$ cat config.mk
export PLATFORM = ihp-sg13g2
export DESIGN_NAME = ofm_word_packer
export DESIGN_NICKNAME = d
export VERILOG_FILES = /design/src/rtl/cnn_axi_pkg.sv /design/src/rtl/ofm_word_packer.sv
export SDC_FILE = /design/constraint.sdc
export NUM_CORES = 1
export LEC_CHECK = 0
export BUFFER_PORTS_ARGS = -buffer_cell sg13g2_buf_2
export CAP_MARGIN = 20
export CELL_PAD_IN_SITES_DETAIL_PLACEMENT = 1
export CELL_PAD_IN_SITES_GLOBAL_PLACEMENT = 1
export CORE_UTILIZATION = 35
export DETAILED_ROUTE_END_ITERATION = 10
export PLACE_DENSITY_LB_ADDON = 0.1
export SLEW_MARGIN = 10
export SYNTH_ARGS = -nofsm -noshare
export SYNTH_HDL_FRONTEND = slang
export SYNTH_SLANG_ARGS = --single-unit
$ cat constraint.sdc
create_clock -name ACLK -period 3.3 [get_ports ACLK]
set_clock_uncertainty 0.2 [all_clocks]
set_input_delay 0.33 -clock ACLK [delete_from_list [all_inputs] [get_ports ACLK]]
set_output_delay 0.33 -clock ACLK [all_outputs]
set_load 0.05 [all_outputs]
$ cat src/rtl/cnn_axi_pkg.sv
// Shared widths, lane geometry and packer state encoding for the CNN-to-AXI output path.
// Also carries the default per-layer OFM word counts.
package cnn_axi_pkg;

    localparam int DATA_WIDTH = 16;
    localparam int AXI_WIDTH  = 256;
    localparam int LANES      = AXI_WIDTH / DATA_WIDTH;
    localparam int WCNT_WIDTH = 20;

    // Default layer sizes in 256-bit words: one tile row block, and a full 256-channel layer.
    localparam int OFM_TILE_WORDS = 338;
    localparam int NUM_TRANS_OFM  = 338 * 256;

    typedef enum logic [0:0] {
        RUN  = 1'b0,
        DONE = 1'b1
    } packer_state_t;

endpackage

$ cat src/rtl/ofm_word_packer.sv
// Packs DATA_WIDTH-bit OFM pixels into AXI_WIDTH-bit words for the AXI write FIFO,
// with end-of-tile zero-padded flush and per-layer word counting.
module ofm_word_packer #(
    parameter int DATA_WIDTH = cnn_axi_pkg::DATA_WIDTH,
    parameter int AXI_WIDTH  = cnn_axi_pkg::AXI_WIDTH,
    parameter int WCNT_WIDTH = cnn_axi_pkg::WCNT_WIDTH
) (
    input  logic                  ACLK,
    input  logic                  ARESETN,
    input  logic                  clear,
    input  logic                  pix_valid,
    output logic                  pix_ready,
    input  logic [DATA_WIDTH-1:0] pix_data,
    input  logic                  pix_last,
    input  logic                  fifo_ready,
    output logic [AXI_WIDTH-1:0]  wdata_out,
    output logic                  write,
    input  logic [WCNT_WIDTH-1:0] words_total,
    output logic [WCNT_WIDTH-1:0] word_cnt,
    output logic                  layer_done
);
    import cnn_axi_pkg::*;

    localparam int NLANES    = AXI_WIDTH / DATA_WIDTH;
    localparam int LANE_BITS = (NLANES > 1) ? $clog2(NLANES) : 1;
    localparam logic [LANE_BITS-1:0] LAST_LANE = LANE_BITS'(NLANES - 1);

    packer_state_t         state_r;
    packer_state_t         state_nx_s;
    logic [AXI_WIDTH-1:0]  acc_r;
    logic [AXI_WIDTH-1:0]  out_reg_r;
    logic                  out_valid_r;
    logic [LANE_BITS-1:0]  lane_idx_r;
    logic [WCNT_WIDTH-1:0] word_cnt_r;
    logic                  layer_done_r;

    logic                  pix_ready_s;
    logic                  write_s;
    logic                  accept_s;
    logic                  complete_s;
    logic                  done_hit_s;
    logic [AXI_WIDTH-1:0]  merged_s;

    function automatic logic [AXI_WIDTH-1:0] lane_insert(
        input logic [AXI_WIDTH-1:0]  word,
        input logic [LANE_BITS-1:0]  idx,
        input logic [DATA_WIDTH-1:0] pix
    );
        logic [AXI_WIDTH-1:0] res;
        res = word;
        for (int k = 0; k < NLANES; k++) begin
            res[k*DATA_WIDTH +: DATA_WIDTH] = (idx == LANE_BITS'(k)) ? pix : word[k*DATA_WIDTH +: DATA_WIDTH];
        end
        return res;
    endfunction

    // Handshake, completion detect and end-of-layer detect.
    always_comb begin
        pix_ready_s = 1'b0;
        write_s     = 1'b0;
        if (state_r == RUN) begin
            // The pending slot drains in the same cycle it may be refilled.
            pix_ready_s = !out_valid_r || fifo_ready;
            write_s     = out_valid_r && fifo_ready;
        end else begin
            pix_ready_s = 1'b0;
            write_s     = 1'b0;
        end
        accept_s   = pix_valid && pix_ready_s;
        complete_s = accept_s && ((lane_idx_r == LAST_LANE) || pix_last);
        merged_s   = lane_insert(acc_r, lane_idx_r, pix_data);
        done_hit_s = write_s && (words_total != {WCNT_WIDTH{1'b0}})
                     && ((word_cnt_r + WCNT_WIDTH'(1'b1)) == words_total);
    end

    // Next-state logic: DONE is sticky until reset or clear.
    always_comb begin
        state_nx_s = state_r;
        case (state_r)
            RUN: begin
                if (done_hit_s) begin
                    state_nx_s = DONE;
                end else begin
                    state_nx_s = RUN;
                end
            end
            DONE:    state_nx_s = DONE;
            default: state_nx_s = RUN;
        endcase
    end

    // State register.
    always_ff @(posedge ACLK or negedge ARESETN) begin
        if (!ARESETN) begin
            state_r <= RUN;
        end else if (clear) begin
            state_r <= RUN;
        end else begin
            state_r <= state_nx_s;
        end
    end

    // Accumulator and lane pointer; acc returns to zero on completion so flush padding is zero.
    always_ff @(posedge ACLK or negedge ARESETN) begin
        if (!ARESETN) begin
            acc_r      <= {AXI_WIDTH{1'b0}};
            lane_idx_r <= {LANE_BITS{1'b0}};
        end else if (clear) begin
            acc_r      <= {AXI_WIDTH{1'b0}};
            lane_idx_r <= {LANE_BITS{1'b0}};
        end else if (complete_s) begin
            acc_r      <= {AXI_WIDTH{1'b0}};
            lane_idx_r <= {LANE_BITS{1'b0}};
        end else if (accept_s) begin
            acc_r      <= merged_s;
            lane_idx_r <= lane_idx_r + LANE_BITS'(1'b1);
        end
    end

    // Single pending-word slot; a reload in the write cycle keeps it occupied without a bubble.
    always_ff @(posedge ACLK or negedge ARESETN) begin
        if (!ARESETN) begin
            out_reg_r   <= {AXI_WIDTH{1'b0}};
            out_valid_r <= 1'b0;
        end else if (clear) begin
            out_reg_r   <= {AXI_WIDTH{1'b0}};
            out_valid_r <= 1'b0;
        end else if (complete_s) begin
            out_reg_r   <= merged_s;
            out_valid_r <= 1'b1;
        end else if (write_s) begin
            out_valid_r <= 1'b0;
        end
    end

    // Word counter (wraps) and one-cycle layer_done pulse.
    always_ff @(posedge ACLK or negedge ARESETN) begin
        if (!ARESETN) begin
            word_cnt_r   <= {WCNT_WIDTH{1'b0}};
            layer_done_r <= 1'b0;
        end else if (clear) begin
            word_cnt_r   <= {WCNT_WIDTH{1'b0}};
            layer_done_r <= 1'b0;
        end else begin
            if (write_s) begin
                word_cnt_r <= word_cnt_r + WCNT_WIDTH'(1'b1);
            end
            layer_done_r <= done_hit_s;
        end
    end

    assign pix_ready  = pix_ready_s;
    assign write      = write_s;
    assign wdata_out  = out_reg_r;
    assign word_cnt   = word_cnt_r;
    assign layer_done = layer_done_r;

endmodule

-- After elaboration in Yosys (flattened, before gate mapping)
Cells that the tools add are included.
- flip-flop bits (word level): 539
- bits of input ports: 42
- logic and storage cells: 75
- add/sub/neg operators: 2
- equal/unequal tests: 16
- multiplexer cells: 35
- bitwise gates (word level): 1
- reduce and logical (&&, ||, !) cells: 14
- operators by type and width (operator ; count):
    $mux 256 ; 5
    $mux 16 ; 16
    $mux 20 ; 2
    $eq 4x4->1 const B ; 8
    $add 20x1->20 const B ; 1
    $eq 20x20->1 ; 1
    $reduce_bool 20->1 ; 1
    $eq 4x3->1 const B ; 4
    $mux 4 ; 3
    $eq 4x2->1 const B ; 2
    $mux 1 ; 8
    $reduce_bool 3->1 ; 2
    $logic_and 1x1->1 ; 5
    $add 4x1->4 const B ; 1
    $eq 4x1->1 const B ; 1
    $logic_not 4->1 ; 1
    $reduce_bool 2->1 ; 2
    $logic_or 1x1->1 ; 2
    $pmux 1 s2 ; 1
    $logic_not 1->1 ; 1
    $not 1->1 ; 1

-- Depth between registers and ports, before layout
Gate-level depths: netlist of run 1.
- word-level depth: 7
- gate-level depth with buffers: 13
- mapped depth without buffers: 6

-- Least setup slack after synthesis of run 1
OpenSTA, ideal clock, no wires.
- kind: register -> register
- start: register word_cnt_r[2], in the netlist word_cnt[2]
- end: register layer_done_r, in the netlist layer_done
- arrival: 1535 ps
- setup slack: 1429 ps
- stages on the path, launching flop included: 10
- buffers on the path: 3
- cells stage by stage: dfrbpq_1 -> buf_16 -> and4_1 -> buf_8 -> nand4_1 -> buf_4 -> or4_1 -> and2_1 -> or4_1 -> nor4_2
- word-level cells in the longest chain between the ends: 4
- RTL lines (element ; RTL line ; RTL):
    from (decl) ; ofm_word_packer.sv:34 ; logic [WCNT_WIDTH-1:0] word_cnt_r;
    from (signal assigned) ; ofm_word_packer.sv:139 ; word_cnt_r <= {WCNT_WIDTH{1'b0}};
    from (signal assigned) ; ofm_word_packer.sv:142 ; word_cnt_r <= {WCNT_WIDTH{1'b0}};
    from (signal assigned) ; ofm_word_packer.sv:146 ; word_cnt_r <= word_cnt_r + WCNT_WIDTH'(1'b1);
    $add 20x1->20 ; ofm_word_packer.sv:73 ; && ((word_cnt_r + WCNT_WIDTH'(1'b1)) == words_total);
    $eq 20x20->1 ; ofm_word_packer.sv:73 ;
    $logic_and 1x1->1 ; ofm_word_packer.sv:73 ;
    $mux 1 ; ofm_word_packer.sv:141 ; end else if (clear) begin
    to (signal assigned) ; ofm_word_packer.sv:148 ; layer_done_r <= done_hit_s;
    to (decl) ; ofm_word_packer.sv:35 ; logic layer_done_r;
No other way between the ends.
A chain may end at the register's enable or synchronous reset.

-- Worst setup path in the final report of run 1
- start: register lane_idx_r[0]
- end: register out_reg_r[60], in the netlist wdata_out[60]
- word-level cells in the longest chain between the ends: 4
- elaborated cells between the ends (all ways): 8
- classes of those cells: 2 x eq/ne; 3 x mux; 3 x reduce/logical
- RTL lines (element ; RTL line ; RTL):
    from (decl) ; ofm_word_packer.sv:33 ; logic [LANE_BITS-1:0] lane_idx_r;
    from (signal assigned) ; ofm_word_packer.sv:107 ; lane_idx_r <= {LANE_BITS{1'b0}};
    from (signal assigned) ; ofm_word_packer.sv:110 ; lane_idx_r <= {LANE_BITS{1'b0}};
    from (signal assigned) ; ofm_word_packer.sv:113 ; lane_idx_r <= {LANE_BITS{1'b0}};
    $eq 4x2->1 or $eq 4x4->1 (tied branches) ; ofm_word_packer.sv:52, ofm_word_packer.sv:70 ;
    $mux 16 or $logic_or 1x1->1 (tied branches) ; ofm_word_packer.sv:52, ofm_word_packer.sv:70 ;
    $mux 256 or $logic_and 1x1->1 (tied branches) ; ofm_word_packer.sv:128, ofm_word_packer.sv:70 ;
    $mux 256 or $reduce_bool 2->1 (tied branches) ; -- ;
    to (signal assigned) ; ofm_word_packer.sv:123 ; out_reg_r <= {AXI_WIDTH{1'b0}};
    to (signal assigned) ; ofm_word_packer.sv:126 ; out_reg_r <= {AXI_WIDTH{1'b0}};
    to (signal assigned) ; ofm_word_packer.sv:129 ; out_reg_r <= merged_s;
    to (decl) ; ofm_word_packer.sv:31 ; logic [AXI_WIDTH-1:0] out_reg_r;
Parallel ways exist; a longest one is shown, timed or not. The select of a mux whose other input is x is not followed.

==> flow_metrics.tcl, run 1 <==
set metrics [dict create \
    critical_path_depth 11 \
    syn-cell-area_mm2 0.0480 \
    placed_area_mm2 0.0506 \
    finalCritPeriodShare_pct 74.2 \
    drv_fanout 1 \
    cp.arrival_ns 2.45 \
    nets 3209 \
    detail-route-antenna-nets 0 \
    timing.slew.headroom_pct 79.2 \
    diodes 0 \
    layout_common_cells "713 x nor2_1, 539 x dfrbpq_1, 389 x buf_1" \
    min-delay-path-class "flip-flop to flip-flop" \
    layout_min_cycle_time_ns 2.45 \
    cpMaxStageDelayCell "dfrbpq_1" \
    synth_nets 2698 \
    hold_slack_ns 0.0690 \
    nWellTaps 0 \
    num_vias 20377 \
    area_growth_pct 14.7 \
    place_congestion 0.499 \
    min_path_cells 1 \
    die_h_um 405 \
    synthCells 2656 \
    drv_slew 0 \
    violations "max-fanout violations" \
    path_buf_inv 6 \
    synth.avg_cell_area_um2 18.1 \
    core_mm2 0.136 \
    clock_sinks 539 \
    post_route_cells_drive_above_1_share_pct 13.7 \
    post-place-cells 3079 \
    tns_ns 0 \
    hold_viol_final 0 \
    htreeDepth 4 \
    fmax_ghz 0.408 \
    clk_latency_ns 0.34 \
    grt_pass1_wl_um 188000 \
    clk_pin_slew_ns 0.03 \
    endpoint_kind "flip-flop" \
    synth_seq_cells 539 \
    startpoint_type "flip-flop" \
    setup_viol 0 \
    ios 321 \
    drc 0 \
    antenna_found_initial 0 \
    cts_root_buf "buf_16" \
    drt-total-wl_um 129000 \
    postCtsSetupRepairBufs 0 \
    worst_pin_slew_ns 0.521 \
    start_util_pct 35.4 \
    seqCellArea_mm2 0.0264 \
    fin_area_mm2 0.0551 \
    crit_chain "nand4_1 > buf_1 > nand2b_2 > and2_1 > buf_1 > buf_1 > buf_1 > buf_1 > buf_1 > nor2_1 > nor3_1" \
    cts_tree "done" \
    outcome "finished with violations" \
    worst-setup-path-type "flip-flop to flip-flop" \
    fp.dieW_um 405 \
    synth_cell_types 35 \
    final_common_cell "nor2_1" \
    via_per_inst 6.41 \
    fin_util_pct 40.6 \
    fill_cells 9073 \
    grt.total_usage_pct 10.1 \
    cts_buffer_depth 3 \
    powerDensity_mw_per_mm2 310 \
    numCtsBuffers 85 \
    cts_resized 0 \
    grt_max_degree 17 \
    synth_sequential_area_ratio_pct 55.0 \
    stdcell_count 3178 \
    cp_max_fo 8 \
    drt-initial-drc-count 950 \
    grt_pass1_vias 22468 \
    grt.overflow.total 0 \
    cellLeakagePower_nw 5120 \
    io_buffers 320 \
    place_hpwl_um 100000 \
    crit_required_ns 3.30 \
    rsz0062_at_grt "no" \
    crit_path_max_incr_delay_ns 0.26 \
    synth_warnings 1 \
    multi_input_area_mm2 0.0183 \
    maxCapViolCount 0 \
    row_count 97 \
    ir_worst_vdd_mv 9.50 \
    die-area_mm2 0.164 \
    crit_path_frequent_cell "buf_1" \
    first_pass_iters 5 \
    r2r_cells 11 \
    wl_per_cell_um 40.6 \
    cp_top_family "buffers and inverters" \
]
[registers in the layout, summed over array words and instances (netlist names)]
name	count
acc_r	256
lane_idx_r	4
layer_done	1
out_valid_r	1
state_r	1
wdata_out	256
word_cnt	20
[cell usage after synthesis]
| cell type | count | area, um^2 |
|---|---|---|
| nor2_1 | 713 | 5170 |
| or3_1 | 2 | 25.4 |
| nand2b_2 | 1 | 14.5 |
| nor3_1 | 267 | 2420 |
| nand4_1 | 8 | 87.1 |
| a21oi_1 | 7 | 63.5 |
| or4_1 | 3 | 43.5 |
| and3_1 | 5 | 63.5 |
| nand3b_1 | 1 | 12.7 |
| inv_1 | 13 | 70.8 |
| xnor2_1 | 23 | 334 |
| xor2_1 | 14 | 203 |
| or2_1 | 15 | 136 |
| nor3_2 | 2 | 32.7 |
| nor4_2 | 2 | 43.5 |
| a21o_1 | 176 | 2240 |
| nor2b_1 | 9 | 81.6 |
| nand2b_1 | 14 | 127 |
| mux2_1 | 264 | 4790 |
| buf_8 | 27 | 637 |
| a221oi_1 | 4 | 58.1 |
| and4_1 | 5 | 72.6 |
| dfrbpq_1 | 539 | 26400 |
| and2_1 | 25 | 227 |
| nor4_1 | 11 | 120 |
| buf_1 | 97 | 704 |
| nand2_2 | 1 | 10.9 |
| buf_16 | 2 | 90.7 |
| o21ai_1 | 94 | 853 |
| buf_4 | 48 | 697 |
| nand3_1 | 15 | 136 |
| nand2_1 | 125 | 907 |
| a22oi_1 | 2 | 21.7 |
| nor2_2 | 1 | 10.9 |
| buf_2 | 121 | 1100 |
[metrics by stage]
step | worst slack [ns] | power, mW
finish | 0.851 | 17.1
global route | 0.653 | 17.5
CTS | 0.836 | 17.2
detailed placement | 0.715 | 10.7
global placement | 0.810 | 10.7
floorplan | 1.43 | 10.2
[routing by layer]
layer   track usage (%)  wire length (um)  up-vias
Metal5                0                47        -
Metal4           0.0660              1630        4
Metal3             16.4             58600      202
Metal2             24.6             68800     9913
Metal1                -                 -    10258
[where the power goes]
| group | internal, mW | switching (mW) |
|---|---|---|
| clock network | 4.31 | 2.14 |
| logic | 0.381 | 1.00 |
| registers | 9.14 | 0.0886 |
[path summary, 6_finish.rpt]
kind	start	slack [ns]	to
max	lane_idx_r[0]	0.85	wdata_out[60]
min reg2reg	acc_r[242]	0.07	acc_r[242]
min in group asynchronous	ARESETN	0.31	acc_r[148]
max reg2reg	lane_idx_r[0]	0.85	wdata_out[60]
min	acc_r[242]	0.07	acc_r[242]
max in group asynchronous	ARESETN	1.80	wdata_out[211]
[cell families (layout without fill, tap and decap cells)]
| kind of cell | count (synthesis) | after routing | synth area share (%) |
|---|---|---|---|
| multiplexers | 264 | 264 | 9.98 |
| buffers and inverters | 308 | 830 | 6.87 |
| XOR/XNOR | 37 | 37 | 1.12 |
| AO/OA/AOI/OAI | 283 | 283 | 6.73 |
| AND/OR/NAND/NOR | 1225 | 1225 | 20.3 |
| flip-flops | 539 | 539 | 55.0 |
[what timing repair did]
| action | 4_1_cts | 5_1_grt |
|---|---|---|
| endpoints found under the hold margin | 3 | 0 |
| setup endpoints to repair | 0 | 0 |
| hold buffers | 1 | 0 |
[layout make-up]
| cell class | instances | share of cell area (%) |
|---|---|---|
| flip-flops and latches | 539 | 47.9 |
| multi-input cells | 1809 | 33.2 |
| repair buffers | 719 | 10.6 |
| clock buffers | 98 | 8.07 |
| inverters | 13 | 0.128 |
Power figures use the tool's default switching activity.
==> run 2: changes to the inputs <==
clock period = 2.3 ns   (was 3.3 ns; I/O delays follow)
==> run 2 against run 1 <==
Net effect:
- the flow still finishes with violations (max-fanout violations)
- register-to-register slack lost 0.58 ns
- cell count rose by 1.1%
- sequential share of layout area is 0.34 points lower
- critical path depth is 3 lower
- first-iteration DRC count is 6.7% lower
- via count up 0.31%
- non-clock buffer count rose by 34
- fmax is 21% higher
- power up 44%
- sequential power up 43%
==> flow_metrics.tcl, run 2 (synthesis gave the netlist of run 1 again) <==
set metrics [dict create \
    cp_max_fo 8 \
    finalPower_mw 24.5 \
    metal3_wirelength_um 61500 \
    violations "max-fanout violations" \
    fmax_ghz 0.492 \
    grt.total_usage_pct 10.3 \
    p_sw_mw 4.64 \
    io_buffers 320 \
    cts_tree "done" \
    outcome "finished with violations" \
    fp.dieW_um 405 \
    powerDensity_mw_per_mm2 442 \
    row_count 97 \
    seqPwrFrac_pct 54.0 \
    detail-route-antenna-nets 0 \
    grt_pass1_wl_um 191000 \
    via_per_inst 6.36 \
    maxCapViolCount 0 \
    combPwrFrac_pct 8.2 \
    pre_cts_ws_ns 0.206 \
    finalCritPeriodShare_pct 88.3 \
    swShare_pct 18.9 \
    drt-initial-drc-count 886 \
    grt_pass1_vias 22796 \
    num_vias 20440 \
    endpoint_kind "flip-flop" \
    drt-total-wl_um 131000 \
    core_mm2 0.136 \
    drv_slew 0 \
    worst-setup-path-type "flip-flop to flip-flop" \
    wl_per_cell_um 40.9 \
    pwr-share-clk_pct 37.7 \
    crit_required_ns 2.32 \
    drc 0 \
    clk_latency_ns 0.34 \
    nWellTaps 0 \
    cts_resized 0 \
    cellLeakagePower_nw 5100 \
    hold_viol_final 0 \
    post_route_cells_drive_above_1_share_pct 14.6 \
    metal2_length_um 68000 \
    min-delay-path-class "flip-flop to flip-flop" \
    grt_max_degree 17 \
    ir_worst_vdd_mv 4.54 \
    nets 3243 \
    first_pass_iters 5 \
    rsz0062_at_grt "no" \
    cp.arrival_ns 2.05 \
    final_common_cell "nor2_1" \
    area_growth_pct 15.5 \
    htreeDepth 4 \
    setup_viol 0 \
    place_hpwl_um 103000 \
    hold_slack_ns 0.0716 \
    ios 321 \
    diodes 0 \
    place_congestion 0.503 \
    layout_min_cycle_time_ns 2.03 \
    numCtsBuffers 85 \
    worst_slack_ns 0.269 \
    antenna_found_initial 2 \
    die-area_mm2 0.164 \
    grt.overflow.total 0 \
    clock_sinks 539 \
    layout_common_cells "713 x nor2_1, 539 x dfrbpq_1, 387 x buf_1" \
    wl_metal4_um 1900 \
    die_h_um 405 \
    worst_pin_slew_ns 0.576 \
    timing.slew.headroom_pct 77.0 \
    start_util_pct 35.4 \
    intPower_mw 19.9 \
    cts_buffer_depth 3 \
    tns_ns 0 \
    cts_root_buf "buf_16" \
    clk_pin_slew_ns 0.02 \
    startpoint_type "flip-flop" \
    drv_fanout 1 \
]
==> run 2: power groups by stage <==
stage | sequential [mW] | clock [mW] | combinational, mW
final | 13.2 | 9.24 | 2.02
after global routing | 13.3 | 9.67 | 2.21
after global placement | 13.3 | 0 | 2.03
after detailed placement | 13.4 | 0 | 2.05
after floorplan | 13.8 | 0 | 0.817
after CTS | 13.3 | 9.30 | 2.06
==> run 2: final cells by class <==
type | instances | area [um^2]
multi-input combinational | 1809 | 18300
fill | 9075 | 80200
sequential | 539 | 26400
inverter | 13 | 70.8
timing repair buffer | 753 | 6230
clock buffer | 98 | 4450
==> run 2: critical path: stages (launching register included) <==
cell and delay, ns:
dfrbpq_1 0.18, nor2b_1 0.09, nor3_2 0.30, or2_1 0.22
buf_1 0.14, nand2_1 0.18, buf_1 0.35, nor2_1 0.14
a21o_1 0.10
==> run 2: final timing paths <==
path	from	endpoint	slack, ns	cells past startpoint
worst min register to register	acc_r[243]	acc_r[243]	0.07	1
worst min-delay path	acc_r[243]	acc_r[243]	0.07	1
max in group asynchronous	ARESETN	acc_r[17]	1.09	4
min in group asynchronous	ARESETN	wdata_out[123]	0.18	2
worst max register to register	out_valid_r	acc_r[153]	0.27	8
worst max-delay path	out_valid_r	acc_r[153]	0.27	8
==> run 2: what timing repair did <==
item	CTS	global route
hold buffers	3	0
setup buffers	0	0
endpoints found under the hold margin	4	0
==> run 2: through the flow <==
step / instance area [um^2] / cells / util (%)
3_5_place_dp: 51000 / 3111 / 37.6
5_1_grt: 55500 / 3212 / 40.9
4_1_cts: 55500 / 3212 / 40.9
6_report: 55500 / 3212 / 40.9
3_3_place_gp: 51000 / 3111 / 37.6
2_1_floorplan: 48000 / 2656 / -
==> run 2: routing by layer <==
metal	track usage, %	share of wire (%)	vias to the layer above
Metal5	0	0.011	-
Metal4	0.198	1.4	2
Metal3	17.3	47	189
Metal2	24.2	52	9917
Metal1	-	-	10332
